[src/rtl/instr_loader_pkg.sv]
// Shared types and constants for the boot-time instruction loader.
package instr_loader_pkg;

   typedef enum logic [2:0] {
      StHdr,
      StData,
      StCsum,
      StDone,
      StErr
   } state_e;

   localparam int unsigned HDR_BYTES  = 4;
   localparam int unsigned WORD_BYTES = 4;

endpackage

[src/rtl/instr_loader_byte_packer.sv]
// Little-endian 8-to-32 packer; word_valid_o pulses combinationally with the last byte of a word.
module byte_packer
   import instr_loader_pkg::*;
(
   input  logic        clk_i,
   input  logic        rst_i,
   input  logic        byte_en_i,
   input  logic [7:0]  byte_i,
   output logic        word_valid_o,
   output logic [31:0] word_o
);

   localparam int unsigned CntW = $clog2(WORD_BYTES);

   logic [CntW-1:0] cnt_q;
   logic [31:0]     shift_q;

   // Newest byte enters at the top, so after four bytes the first one sits at [7:0].
   assign word_o       = {byte_i, shift_q[31:8]};
   assign word_valid_o = byte_en_i && (cnt_q == CntW'(WORD_BYTES - 1));

   always_ff @(posedge clk_i) begin
      if (rst_i) begin
         cnt_q   <= '0;
         shift_q <= '0;
      end else if (byte_en_i) begin
         cnt_q   <= cnt_q + 1'b1;
         shift_q <= word_o;
      end
   end

endmodule

[src/rtl/instr_loader.sv]
// Boot loader: parses header/payload/checksum byte stream and writes instruction memory,
// holding the CPU in reset until a checksummed image is in place.
module instr_loader
   import instr_loader_pkg::*;
#(
   parameter int unsigned INSTR_NUM_BITS_WIDTH = 20
) (
   input  logic        clk_i,
   input  logic        rst_i,
   input  logic        byte_valid_i,
   input  logic [7:0]  byte_data_i,
   output logic        byte_ready_o,
   output logic        wr_en_o,
   output logic [31:0] wr_addr_o,
   output logic [31:0] wr_data_o,
   output logic        cpu_hold_o,
   output logic        load_done_o,
   output logic        load_err_o
);

   localparam int unsigned IdxW     = INSTR_NUM_BITS_WIDTH + 1;
   localparam logic [32:0] MaxWords = 33'(1) << INSTR_NUM_BITS_WIDTH;

   state_e          state_q, state_d;
   logic [31:0]     n_q, n_d;
   logic [IdxW-1:0] idx_q, idx_d;
   logic [7:0]      csum_q, csum_d;
   logic            wr_en_q, wr_en_d;
   logic [31:0]     wr_addr_q, wr_addr_d;
   logic [31:0]     wr_data_q, wr_data_d;

   logic            accept;
   logic            pack_en;
   logic            word_valid;
   logic [31:0]     word;

   assign accept  = byte_valid_i && byte_ready_o;
   assign pack_en = accept && ((state_q == StHdr) || (state_q == StData));

   byte_packer u_byte_packer (
      .clk_i        (clk_i),
      .rst_i        (rst_i),
      .byte_en_i    (pack_en),
      .byte_i       (byte_data_i),
      .word_valid_o (word_valid),
      .word_o       (word)
   );

   always_comb begin
      state_d   = state_q;
      n_d       = n_q;
      idx_d     = idx_q;
      csum_d    = csum_q;
      wr_en_d   = 1'b0;
      wr_addr_d = wr_addr_q;
      wr_data_d = wr_data_q;
      unique case (state_q)
         StHdr: begin
            if (word_valid) begin
               n_d = word;
               if ({1'b0, word} > MaxWords) begin
                  state_d = StErr;
               end else if (word == '0) begin
                  state_d = StCsum;
               end else begin
                  state_d = StData;
               end
            end
         end
         StData: begin
            if (accept) begin
               csum_d = csum_q ^ byte_data_i;
            end
            if (word_valid) begin
               wr_en_d   = 1'b1;
               wr_addr_d = 32'(idx_q) << 2;
               wr_data_d = word;
               idx_d     = idx_q + 1'b1;
               if (32'(idx_d) == n_q) begin
                  state_d = StCsum;
               end
            end
         end
         StCsum: begin
            if (accept) begin
               state_d = (byte_data_i == csum_q) ? StDone : StErr;
            end
         end
         default: ;
      endcase
   end

   always_ff @(posedge clk_i) begin
      if (rst_i) begin
         state_q   <= StHdr;
         n_q       <= '0;
         idx_q     <= '0;
         csum_q    <= '0;
         wr_en_q   <= 1'b0;
         wr_addr_q <= '0;
         wr_data_q <= '0;
      end else begin
         state_q   <= state_d;
         n_q       <= n_d;
         idx_q     <= idx_d;
         csum_q    <= csum_d;
         wr_en_q   <= wr_en_d;
         wr_addr_q <= wr_addr_d;
         wr_data_q <= wr_data_d;
      end
   end

   assign byte_ready_o = (state_q == StHdr) || (state_q == StData) || (state_q == StCsum);
   assign wr_en_o      = wr_en_q;
   assign wr_addr_o    = wr_addr_q;
   assign wr_data_o    = wr_data_q;
   assign cpu_hold_o   = (state_q != StDone);
   assign load_done_o  = (state_q == StDone);
   assign load_err_o   = (state_q == StErr);

endmodule
[config.mk]
export PLATFORM = asap7
export DESIGN_NAME = instr_loader
export DESIGN_NICKNAME = d
export VERILOG_FILES = /design/src/rtl/instr_loader_pkg.sv /design/src/rtl/instr_loader_byte_packer.sv /design/src/rtl/instr_loader.sv
export SDC_FILE = /design/constraint.sdc
export NUM_CORES = 1
export LEC_CHECK = 0
export ABC_AREA = 1
export BUFFER_PORTS_ARGS = -buffer_cell BUFx4_ASAP7_75t_R
export CORE_UTILIZATION = 59
export CORNER = BC
export DETAILED_ROUTE_END_ITERATION = 8
export PLACE_DENSITY = 0.83
export SLEW_MARGIN = 20
export SYNTH_ARGS = -nofsm -noshare
export SYNTH_HDL_FRONTEND = slang
export SYNTH_SLANG_ARGS = --single-unit
[constraint.sdc]
# times in ps, capacitances in fF
create_clock -name clk_i -period 679 [get_ports clk_i]
set_clock_uncertainty 15 [all_clocks]
set_input_delay 33.95 -clock clk_i [delete_from_list [all_inputs] [get_ports clk_i]]
set_output_delay 33.95 -clock clk_i [all_outputs]
set_load 2 [all_outputs]
Word-level counts from Yosys, hierarchy flattened
Index checks and enable logic that the tools add are counted.

Register bits after elaboration: 152. Bits in latches: 0. Bits in writable memories: 0. ROM bits: 0. Bits of input ports: 11. Memories kept: 0.

Add/subtract/negate cells: 2. $mul: 0. Div/mod/pow operators: 0. Magnitude comparators: 1. Equal/unequal tests: 12. Shift-type cells: 0. Muxes and demuxes: 9. Bitwise logic cells: 2. Reductions and logical operators: 13.

Operator list (count): 21-bit by 32-bit == test with 1-bit output (1); 32-bit by 21-bit greater-than comparator with 1-bit output (second input constant) (1); 32-bit logical NOT (1); 21-bit by 1-bit adder with 21-bit output (second input constant) (1); 3-bit two-way mux (6); 3-bit one-hot mux with 3 select lines (1); 8-bit == test (1); 8-bit bitwise XOR (1); 3-bit by 2-bit == test with 1-bit output (second input constant) (2); 2-bit by 1-bit != test with 1-bit output (second input constant) (3); 2-bit AND reduction (3); 5-bit AND reduction (1); 3-bit by 1-bit == test with 1-bit output (second input constant) (1); 3-bit == test (second input constant) (1); 1-bit logical AND (3); 3-bit logical NOT (1); 3-bit by 2-bit != test with 1-bit output (second input constant) (1); 3-bit nonzero test (1); 2-bit by 1-bit adder with 2-bit output (second input constant) (1); 2-bit == test (second input constant) (1); 1-bit logical OR (2); 2-bit two-way mux (1); 2-bit != test (second input constant) (1); 2-bit OR reduction (1); other kinds (2) (2).

Depth between registers and ports, before layout
Gate-level depths: netlist of run 1.

Depth in word-level cells: 8. Gate-level depth with buffers: 16. Mapped depth without buffers: 15.

Hierarchy
Synthesis of run 1 repeated with hierarchy kept, for this count alone.

Cell total of the unflattened synthesis: 832. Area, all modules: 106.186 sq um.

Modules (own cells, without submodules): instr_loader (instances 1, cells an instance 708, area each 88.748 sq um); byte_packer (instances 1, cells an instance 124, area each 17.438 sq um).

Worst setup path before layout of run 1
OpenSTA, ideal clock, no wires.

Path type: reg2reg. Start point: register idx_q[1]. End point: register state_q[0]. Library setup time: 15.0 ps. Arrival: 284.2 ps. Data required time: 649.0 ps. Setup slack: 364.8 ps. Stages on the path, launching flop included: 13. Path through: DFFHQNx1 NOR2x2 NAND2x2 NOR2x2 NAND2x2 NOR2x2 NAND2x2 XOR2x1 XNOR2x2 NAND3x1 OAI21x1 NAND2x1 OA21x2.

Word-level cells in the longest chain between the ends: 4.

RTL lines: from (decl) (RTL line instr_loader.sv:26) `logic [IdxW-1:0] idx_q, idx_d;`; from (signal assigned) (RTL line instr_loader.sv:105) `idx_q <= idx_d;`; 21-bit by 1-bit adder with 21-bit output (RTL line instr_loader.sv:78) `idx_d = idx_q + 1'b1;`; 21-bit by 32-bit == test with 1-bit output (RTL line instr_loader.sv:79) `if (32'(idx_d) == n_q) begin`; 2-bit by 1-bit != test with 1-bit output (no line); 5-bit AND reduction (no line); to (signal assigned) (RTL line instr_loader.sv:95) `state_q <= StHdr;`; to (signal assigned) (RTL line instr_loader.sv:103) `state_q <= state_d;`; to (decl) (RTL line instr_loader.sv:24) `state_e state_q, state_d;`.

Every way passes these cells. A chain may end at the register's enable or synchronous reset.

Worst setup path in the final report of run 1
Start point: register state_q[2]. End point: register wr_data_q[23] (netlist: wr_data_o[23]).

Word-level cells in the longest chain between the ends: 7. Elaborated cells between the ends (all ways): 9. Those cells by class: 2 x eq/ne; 7 x reduce/logical.

RTL lines: 3-bit by 1-bit == test with 1-bit output / 3-bit logical NOT (equally long branches) (RTL line instr_loader.sv:38, instr_loader.sv:57, instr_loader.sv:113); 1-bit logical OR (RTL line instr_loader.sv:38, instr_loader.sv:113); 1-bit logical OR (RTL line instr_loader.sv:113) `assign byte_ready_o = (state_q == StHdr) || (state_q == StData) || (state_q == StCsum);`; 1-bit logical AND (RTL line instr_loader.sv:37) `assign accept = byte_valid_i && byte_ready_o;`; 1-bit logical AND (RTL line instr_loader.sv:38) `assign pack_en = accept && ((state_q == StHdr) || (state_q == StData));`; 1-bit logical AND (RTL line instr_loader_byte_packer.sv:20) `assign word_valid_o = byte_en_i && (cnt_q == CntW'(WORD_BYTES - 1));`; 2-bit AND reduction (no line) (*); to (signal assigned) (RTL line instr_loader.sv:109) `wr_data_q <= wr_data_d;`; to (decl) (RTL line instr_loader.sv:30) `logic [31:0] wr_data_q, wr_data_d;`.

Mark *: on every way between the ends. The rest lies on a longest branch, timed or not.

==> results of run 1 <==
[registers in the layout (all words and copies together) (netlist names)]
register and count:
csum_q 8, wr_data_o 32, n_q 32, u_byte_packer.shift_q 24
wr_addr_o 21, u_byte_packer.cnt_q 2, idx_q 21, wr_en_o 1
state_q 3
[kinds of logic after synthesis]
family	share of synthesized area
flops	0.373
other cells	0.000389
buf+inv	0.0938
compound gates	0.296
xor+xnor	0.0416
simple gates	0.195
[stage by stage]
step	hold slack [ps]	power [mW]	utilization	worst slack [ps]
3_3_place_gp	21.2	0.545	0.638	169
2_1_floorplan	20.1	0.524	-	365
6_report	0.639	0.861	0.682	270
4_1_cts	0.135	0.862	0.676	165
5_1_grt	0.197	0.880	0.682	253
3_5_place_dp	21.3	0.546	0.638	165
[cell type report]
cell class,count,area [um^2]
multi-input combinational,551,60.0
fill,934,59.1
sequential,144,42.0
timing repair buffer,92,9.45
inverter,140,6.18
clock buffer,20,3.99
tap,100,2.92
clock inverter,12,1.79
tie,11,0.481
[synth_stat cells]
| master | n | area [um^2] |
|---|---|---|
| INVx2 | 2 | 0.117 |
| DFFHQNx1 | 144 | 42.0 |
| NAND2x2 | 7 | 1.02 |
| BUFx3 | 2 | 0.175 |
| OAI21x1 | 33 | 3.85 |
| OA21x2 | 161 | 16.4 |
| NAND2x1 | 84 | 7.35 |
| AND2x2 | 11 | 0.962 |
| OR4x1 | 3 | 0.306 |
| NAND3x1 | 24 | 3.85 |
| AND3x1 | 13 | 1.14 |
| XNOR2x2 | 8 | 1.28 |
| NAND3x2 | 2 | 0.583 |
| NOR2x1 | 46 | 4.02 |
| AOI21x1 | 51 | 5.95 |
| BUFx6f | 1 | 0.146 |
| XOR2x2 | 19 | 3.05 |
| BUFx2 | 56 | 4.08 |
| AND4x1 | 6 | 0.612 |
| INVx1 | 138 | 6.04 |
| AND5x1 | 2 | 0.233 |
| XOR2x1 | 2 | 0.350 |
| TIELOx1 | 1 | 0.0437 |
| NOR3x1 | 8 | 1.28 |
| AO21x1 | 26 | 2.27 |
| OA211x2 | 41 | 4.78 |
| NOR2x2 | 4 | 0.583 |
[worst paths after layout]
path / startpoint / to / slack, ps / cells past startpoint
worst max-delay path: state_q[2] / wr_data_o[23] / 270 / 7
worst min-delay path: rst_i / csum_q[7] / 0.6 / 4
worst max register to register: state_q[2] / wr_data_o[23] / 270 / 7
worst min register to register: wr_addr_o[19] / wr_addr_o[19] / 21 / 1
[worst max-delay path, stage by stage (launching register included)]
cell and delay, ps:
DFFHQNx1 54, NAND3x1 74, NOR2x1 52, AND2x2 47, BUFx16f 30, INVx2 41, BUFx16f 30, OA21x2 25
[per-layer routing]
layer | up-vias | track usage
M1 | 3028 | -
M5 | 0 | 0.0231
M3 | 369 | 0.205
M6 | 0 | 0
M4 | 56 | 0.0320
M7 | - | 0
M2 | 4101 | 0.235
[cells in the final DEF, fill, tap and decap left out, types with 3 or more instances in the layout]
cell type	instances
OA21x2	161
DFFHQNx1	144
INVx1	136
NAND2x1	83
BUFx4	69
AOI21x1	51
NOR2x1	46
OA211x2	41
OAI21x1	33
AO21x1	26
NAND3x1	24
BUFx2	21
XOR2x2	19
BUFx10	16
AND3x1	13
AND2x2	11
TIELOx1	11
NAND2x2	8
NOR3x1	8
XNOR2x2	8
AND4x1	6
INVx2	4
NOR2x2	4
INVx3	4
OR4x1	3
INVx5	3
CKINVDCx5p33	3
BUFx16f	3
[power groups by stage]
stage | sequential, mW | combinational, mW | clock [mW]
2_1_floorplan | 0.388 | 0.136 | 0
3_3_place_gp | 0.392 | 0.153 | 0
3_5_place_dp | 0.393 | 0.153 | 0
4_1_cts | 0.382 | 0.157 | 0.323
5_1_grt | 0.383 | 0.164 | 0.332
6_report | 0.382 | 0.157 | 0.322
==> flow_metrics.py, run 1 <==
metrics = {
    "status": {
        "outcome": "finished clean",
    },
    "floorplanning": {
        "die_x_um": 15.8,
        "std_cell_rows": 50,
        "fp.dieArea_um2": 250,
        "coreArea_um2": 186,
        "ios": 80,
        "die_y_um": 15.8,
        "initial_utilization": 0.605,
    },
    "final_layout": {
        "layout.nets": 968,
        "fin_area_um2": 127,
        "n_antenna_cell": 0,
        "drive_gt1_frac": 0.394,
        "synthToLayoutAreaGrowth_pct": 12.7,
        "layoutNonFillerInstCount": 1070,
    },
    "route": {
        "drc": 0,
        "drt-m2-wl_um": 810,
        "highest_layer": "M5",
        "ant_nets": 0,
        "routed_wl_um": 2050,
        "vias_per_cell": 7.06,
        "vias": 7554,
        "wl_m4_um": 180,
        "route.m3.wl_um": 1010,
        "drt-pass1-iter-count": 4,
        "first_iter_violations": 188,
        "wl_per_cell_um": 1.91,
    },
    "grt": {
        "grt_pass1_vias": 6884,
        "grt.overflow.total": 0,
        "grt_first_pass_wirelength_um": 3310,
        "grt.total_usage": 0.102,
        "grt_max_degree": 78,
    },
    "synthesis": {
        "ys_ff_latch": 144,
        "synth_cell_types": 27,
        "ys_seq_area_frac": 0.373,
        "ys.warnings.count": 1,
        "synth_area_um2": 112,
        "synthCells": 895,
        "avgSynthCellArea_um2": 0.126,
    },
    "clock_network": {
        "cts-root-buf": "BUFx4",
        "cts_max_level": 4,
        "postCtsSetupBuffers": 0,
        "path_clk_slew_ps": 14,
        "ctsHoldBuffers": 18,
        "cts_made_buffers": 17,
        "tritoncts": "built",
        "clockBufferDepth": 2,
        "insertion_delay_ps": 63,
        "clock-sinks": 144,
        "cts_resized": 0,
    },
    "sta": {
        "slew_violations": 0,
        "setup_violations": 0,
        "relSlewSlack": 0.329,
        "tightest_slew_ps": 215,
        "finalHoldViolCount": 0,
        "post-route-min-period_ps": 409,
        "tns_ps": 0,
        "rsz0062_at_grt": "no",
        "period_share": 0.602,
        "fmax_mhz": 2450,
    },
    "power": {
        "p_clk_frac": 0.374,
        "pwr-share-comb": 0.183,
        "p_int_mw": 0.613,
        "powerDensity_nw_per_um2": 6790,
        "switching_power_mw": 0.248,
        "p_seq_frac": 0.444,
        "swShare": 0.289,
        "p_leak_nw": 88.6,
        "ir_drop_mv": 2.35,
    },
    "setup_path": {
        "cp-end-kind": "flop",
        "cp.required_ps": 718,
        "worstPathMaxFanout": 36,
        "path_class": "flop to flop",
        "arrival_ps": 448,
        "start_kind": "flop",
    },
    "worst_hold_path": {
        "hold_path_class": "input port to flop",
    },
    "placed_design": {
        "port_buffers": 68,
        "hpwl_um": 1400,
        "dpl.cell_count": 1015,
        "gp_congestion": 0.579,
        "dpl-instance-area_um2": 119,
    },
    "flow_run": {
        "max_cap_viol_count": 0,
    },
}
Power figures use the tool's default switching activity.
==> inputs of run 2 (changes only) <==
Clock period 679 ps to 430 ps, I/O delays scaled along.
==> run 2 against run 1 <==
Effect of this change: global-route usage up 0.53 points; routed wire length up 5.0%; flip-flop and latch count unchanged; first-iteration DRC count down 15%; sequential share of layout area down 0.29 points; largest cell class unchanged; combinational power up 59%; sequential power up 58%; clock power up 83%; non-clock buffer count up 17.
==> flow_metrics.py, run 2 (synthesis gave the netlist of run 1 again) <==
metrics = {
    "final_layout": {
        "layoutNonFillerInstCount": 1086,
        "drive_gt1_frac": 0.404,
        "synthToLayoutAreaGrowth_pct": 13.7,
        "mostFrequentLayoutCell": "OA21x2",
        "n_antenna_cell": 0,
        "layout.cells.most_common_list": "161 x OA21x2, 144 x DFFHQNx1, 136 x INVx1, 83 x NAND2x1, 69 x BUFx4",
        "fin_area_um2": 128,
        "layout.nets": 985,
        "post-route-util": 0.688,
    },
    "worst_hold_path": {
        "hp-start": "rst_i",
        "whs_path_depth": 4,
        "min_to": "state_q[2]",
        "hold_path_class": "input port to flop",
    },
    "power": {
        "switching_power_mw": 0.383,
        "power_mw": 1.44,
        "p_int_mw": 1.06,
        "ir_drop_mv": 4.41,
        "p_clk_frac": 0.408,
        "pwr-share-comb": 0.173,
        "p_leak_nw": 89.3,
        "p_seq_frac": 0.419,
        "swShare": 0.265,
        "powerDensity_nw_per_um2": 11300,
    },
    "setup_path": {
        "slowest_stage": "DFFHQNx1",
        "arrival_ps": 396,
        "r2r_start": "idx_q[0]",
        "reg2reg_depth": 13,
        "path_class": "flop to flop",
        "max_stage_delay_ps": 60,
        "cp.required_ps": 471,
        "cp-end-kind": "flop",
        "r2r_end": "state_q[1]",
        "path_common_cell": "NAND3x1",
        "worstPathMaxFanout": 9,
        "r2r_slack_ps": 75,
        "start_kind": "flop",
        "path_cells": "NOR2x2 > NAND2x2 > NOR2x2 > NAND3x1 > XOR2x2 > XNOR2x2 > NAND2x1 > INVx1 > NAND3x1 > OAI21x1 > NAND3x1 > AOI21x1 > BUFx2",
    },
    "clock_network": {
        "tritoncts": "built",
        "cts-root-buf": "BUFx4",
        "clock-sinks": 144,
        "cts_made_buffers": 17,
        "postCtsSetupBuffers": 0,
        "cts_resized": 0,
        "path_clk_slew_ps": 12,
        "cts_max_level": 4,
        "insertion_delay_ps": 62,
        "clockBufferDepth": 2,
    },
    "floorplanning": {
        "coreArea_um2": 186,
        "ios": 80,
        "std_cell_rows": 50,
        "die_x_um": 15.8,
        "fp.dieArea_um2": 250,
        "initial_utilization": 0.605,
        "die_y_um": 15.8,
    },
    "placed_design": {
        "gp_congestion": 0.562,
        "port_buffers": 68,
        "dpl-instance-area_um2": 119,
        "dp_worst_setup_slack_ps": 86.2,
        "dpl.cell_count": 1019,
        "hpwl_um": 1470,
    },
    "sta": {
        "period_share": 0.825,
        "tns_ps": 0,
        "rsz0062_at_grt": "no",
        "slew_violations": 0,
        "fmax_mhz": 2820,
        "finalHoldViolCount": 0,
        "post-route-min-period_ps": 355,
        "relSlewSlack": 0.318,
        "setup_violations": 0,
        "setup_ws_ps": 75.3,
        "tightest_slew_ps": 218,
        "holdWs_ps": 5.82,
    },
    "grt": {
        "grt.total_usage": 0.107,
        "grt_first_pass_wirelength_um": 3460,
        "grt.overflow.total": 0,
        "grt_pass1_vias": 7107,
        "grt_max_degree": 70,
    },
    "route": {
        "wl_per_cell_um": 1.98,
        "route.m3.wl_um": 1070,
        "routed_wl_um": 2150,
        "highest_layer": "M5",
        "drc": 0,
        "first_iter_violations": 160,
        "drt-m2-wl_um": 826,
        "vias_per_cell": 7.11,
        "wl_m4_um": 199,
        "vias": 7723,
        "ant_nets": 0,
        "drt-pass1-iter-count": 4,
    },
    "status": {
        "outcome": "finished clean",
    },
    "flow_run": {
        "max_cap_viol_count": 0,
    },
}
-- run 2: worst max path at each step --
stage              from         end  slack (ps)
3_5_place_dp   idx_q[0]  state_q[0]          86
6_report       idx_q[0]  state_q[1]          75
3_3_place_gp   idx_q[0]  state_q[0]          92
2_1_floorplan  idx_q[1]  state_q[0]         116
4_1_cts        idx_q[0]  state_q[1]          80
5_1_grt        idx_q[0]  state_q[1]          67
-- run 2: power by group through the flow --
stage               sequential, mW  combinational, mW  clock, mW
floorplan                    0.613              0.214          0
global placement             0.620              0.241          0
detailed placement           0.620              0.242          0
CTS                          0.605              0.250      0.592
global route                 0.607              0.261      0.606
finish                       0.605              0.250      0.588
-- run 2: worst max-delay path, delay by kind of cell (launching register included) --
kind / cells / cell delay [ps]
buf+inv: 2 / 27
compound gates: 2 / 24
simple gates: 7 / 158
flops: 1 / 60
xor+xnor: 2 / 59
-- run 2: routing by layer --
metal,track usage,vias up
M1,-,3062
M2,0.250,4167
M3,0.218,433
M4,0.0277,61
M5,0.0248,0
M6,0,0
M7,0,-
-- run 2: layout make-up --
cell class | instances | area, um^2
well taps | 100 | 2.92
multi-input cells | 551 | 60.0
inverters | 140 | 6.18
clock inverters | 6 | 0.816
clock buffers | 25 | 5.50
fillers | 942 | 58.0
flip-flops and latches | 144 | 42.0
tie cells | 11 | 0.481
repair buffers | 109 | 10.1
-- run 2: repair_timing --
action / in CTS / in global routing
hold endpoints to repair: 49 / 0
setup endpoints to repair: 0 / 0
hold buffers: 36 / 0
==> inputs of run 3 (changes only) <==
Settings changed: ABC_AREA 1 to 0.
Clock period 430 ps to 345 ps, I/O delays scaled along.
==> run 3 against run 2 <==
Effect of this change: hold slack worse by 3.4 ps; combinational power up 54%; flip-flop and latch count unchanged; fmax up 18%; die area down 8.8%; largest cell class unchanged; largest power group unchanged.
==> flow_metrics.py, run 3 <==
metrics = {
    "final_layout": {
        "layout.nets": 864,
        "fillers": 793,
        "layout.cells.most_common_list": "144 x DFFHQNx1, 112 x OA211x2, 102 x INVx1, 95 x NAND2x1, 69 x BUFx4",
        "mostFrequentLayoutCell": "DFFHQNx1",
        "multi_input_area_um2": 49.2,
        "drive_gt1_frac": 0.442,
        "n_antenna_cell": 0,
        "synthToLayoutAreaGrowth_pct": 14.6,
        "ff_latch_area_um2": 42.0,
    },
    "route": {
        "drc": 0,
        "vias_per_cell": 7.12,
        "drt-m2-wl_um": 667,
        "route.m3.wl_um": 998,
        "routed_wl_um": 1890,
        "ant_nets": 0,
        "wl_per_cell_um": 1.96,
        "drt-pass1-iter-count": 4,
        "first_iter_violations": 201,
        "wl_m4_um": 164,
        "vias": 6849,
    },
    "power": {
        "p_int_mw": 1.30,
        "p_seq_frac": 0.435,
        "p_clk_frac": 0.356,
        "pwr-share-comb": 0.210,
        "ir_drop_mv": 6.82,
        "p_leak_nw": 83.2,
        "swShare": 0.290,
        "powerDensity_nw_per_um2": 15800,
        "switching_power_mw": 0.533,
    },
    "synthesis": {
        "synth.area.top_cells": "DFFHQNx1 41%, OA211x2 13%, NAND2x1 8.2%",
        "synth.top_cell.area_share": 0.415,
        "synth_common_cells": "144 x DFFHQNx1, 112 x OA211x2, 103 x INVx1",
        "avgSynthCellArea_um2": 0.131,
        "ys_seq_area_frac": 0.415,
        "synthCells": 773,
        "ys.flop_type": "DFFHQNx1",
        "async_reset_ff_frac": 0,
        "synth_area_um2": 101,
        "ys.warnings.count": 1,
        "yosysTopAreaCell": "DFFHQNx1",
        "ys_ff_latch": 144,
        "synth_cell_types": 32,
        "post-synth-top-count-cell": "DFFHQNx1",
    },
    "placed_design": {
        "dp_worst_setup_slack_ps": 45.0,
        "port_buffers": 68,
        "hpwl_um": 1280,
        "gp_congestion": 0.537,
    },
    "worst_hold_path": {
        "hold_path_class": "input port to flop",
        "hp-start": "byte_valid_i",
        "whs_path_depth": 6,
    },
    "clock_network": {
        "cts_made_buffers": 17,
        "clock-sinks": 144,
        "cts_resized": 0,
        "cts-root-buf": "BUFx4",
        "cts_max_level": 4,
        "clockBufferDepth": 2,
        "insertion_delay_ps": 63,
        "path_clk_slew_ps": 12,
        "tritoncts": "built",
    },
    "setup_path": {
        "r2r_end": "state_q[1]",
        "r2r_start": "idx_q[2]",
        "arrival_ps": 338,
        "cp-end-kind": "flop",
        "path_class": "flop to flop",
        "cp-endpoint": "state_q[1]",
        "critPathBufInv": 1,
        "slowest_stage": "DFFHQNx1",
        "critPathLaunch": "idx_q[2]",
        "worstPathMaxFanout": 9,
        "crit_cells": 8,
        "path_cells": "OR5x1 > BUFx3 > OR5x1 > NAND2x1 > OA31x2 > AND5x1 > AND5x1 > AO21x2",
        "cp_top_family": "simple AND/OR/NAND/NOR gates",
        "reg2reg_depth": 8,
        "start_kind": "flop",
        "r2r_slack_ps": 45,
        "max_stage_delay_ps": 55,
        "cp.required_ps": 383,
    },
    "floorplanning": {
        "std_cell_rows": 48,
        "fp.dieArea_um2": 228,
        "ios": 80,
        "coreArea_um2": 169,
        "initial_utilization": 0.598,
        "die_y_um": 15.1,
        "die_x_um": 15.1,
    },
    "sta": {
        "fmax_mhz": 3340,
        "setup_violations": 0,
        "setup_ws_ps": 45.4,
        "finalHoldViolCount": 0,
        "rsz0062_at_grt": "no",
        "relSlewSlack": 0.537,
        "period_share": 0.868,
        "slew_violations": 0,
        "tns_ps": 0,
        "tightest_slew_ps": 148,
        "post-route-min-period_ps": 300,
    },
    "grt": {
        "grt_pass1_vias": 6396,
        "grt.total_usage": 0.102,
        "grt_first_pass_wirelength_um": 3020,
        "grt.overflow.total": 0,
        "grt_max_degree": 57,
    },
    "status": {
        "outcome": "finished clean",
    },
    "flow_run": {
        "max_cap_viol_count": 0,
    },
}
==> run 3: changes by cell type after synthesis, sizes merged, moves of 13 or more <==
cell,before,now
AND3,13,29
OA211,41,112
XOR2,21,8
OR3,0,25
NAND3,26,4
INV,140,103
AOI21,51,1
XNOR2,8,49
NOR2,50,11
OA21,161,7
BUF,59,72
OR2,0,24
OAI21,33,12
==> run 3: worst min-delay path by stage <==
| stage | to | slack [ps] |
|---|---|---|
| after floorplan | n_q[24] | 13 |
| after global routing | state_q[0] | 0.08 |
| after detailed placement | idx_q[15] | 22 |
| final | state_q[0] | 2 |
| after global placement | wr_addr_o[2] | 22 |
| after CTS | csum_q[3] | 0.06 |
==> run 3: cell families after synthesis <==
kind of cell,share of synthesized area
DFF,0.415
buffers and inverters,0.0990
and+or+nand+nor,0.222
other,0.000432
AOI/OAI and AO/OA,0.174
xor gates and xnor gates,0.0905
==> run 3: metrics by stage <==
stage / instance area, um^2 / power (mW) / hold WS, ps / utilization / cells
6_report: 116 / 1.84 / 2.43 / 0.685 / 962
5_1_grt: 116 / 1.88 / 0.0816 / 0.685 / 962
4_1_cts: 116 / 1.84 / 0.0634 / 0.684 / 961
3_5_place_dp: 108 / 1.19 / 22.5 / 0.636 / 893
3_3_place_gp: 108 / 1.18 / 22.1 / 0.636 / 893
2_1_floorplan: 102 / 1.14 / 13.3 / - / 783
==> run 3: area by class of cell <==
class                      count  share of cell area
multi-input combinational    453               0.424
sequential                   144               0.362
timing repair buffer         123              0.0982
inverter                     103              0.0390
clock buffer                  21              0.0368
tap                           96              0.0241
clock inverter                11              0.0116
tie                           11             0.00415
==> run 3: repair_timing <==
item / 4_1_cts / 5_1_grt
hold buffers: 36 / 1
endpoints found under the hold margin: 37 / 1
setup buffers: 0 / 0
==> run 3: power by group through the flow <==
stage | clock network, mW | registers, mW | logic, mW
global placement | 0 | 0.817 | 0.367
global route | 0.677 | 0.801 | 0.399
CTS | 0.658 | 0.798 | 0.382
detailed placement | 0 | 0.818 | 0.371
finish | 0.653 | 0.798 | 0.385
floorplan | 0 | 0.802 | 0.335
==> run 3: tightest hold or removal path, stage by stage <==
cell     delay, ps
BUFx4           17
AO21x1          15
AND2x2          16
NOR2x1           7
OR3x1           12
OAI21x1          5
==> run 3: per-layer routing <==
| metal | track usage | vias up | share of wire |
|---|---|---|---|
| M7 | 0 | - | 0 |
| M6 | 0 | 0 | 0 |
| M5 | 0.0332 | 0 | 0.030 |
| M4 | 0.0295 | 69 | 0.087 |
| M3 | 0.220 | 397 | 0.53 |
| M2 | 0.214 | 3682 | 0.35 |
| M1 | - | 2701 | - |
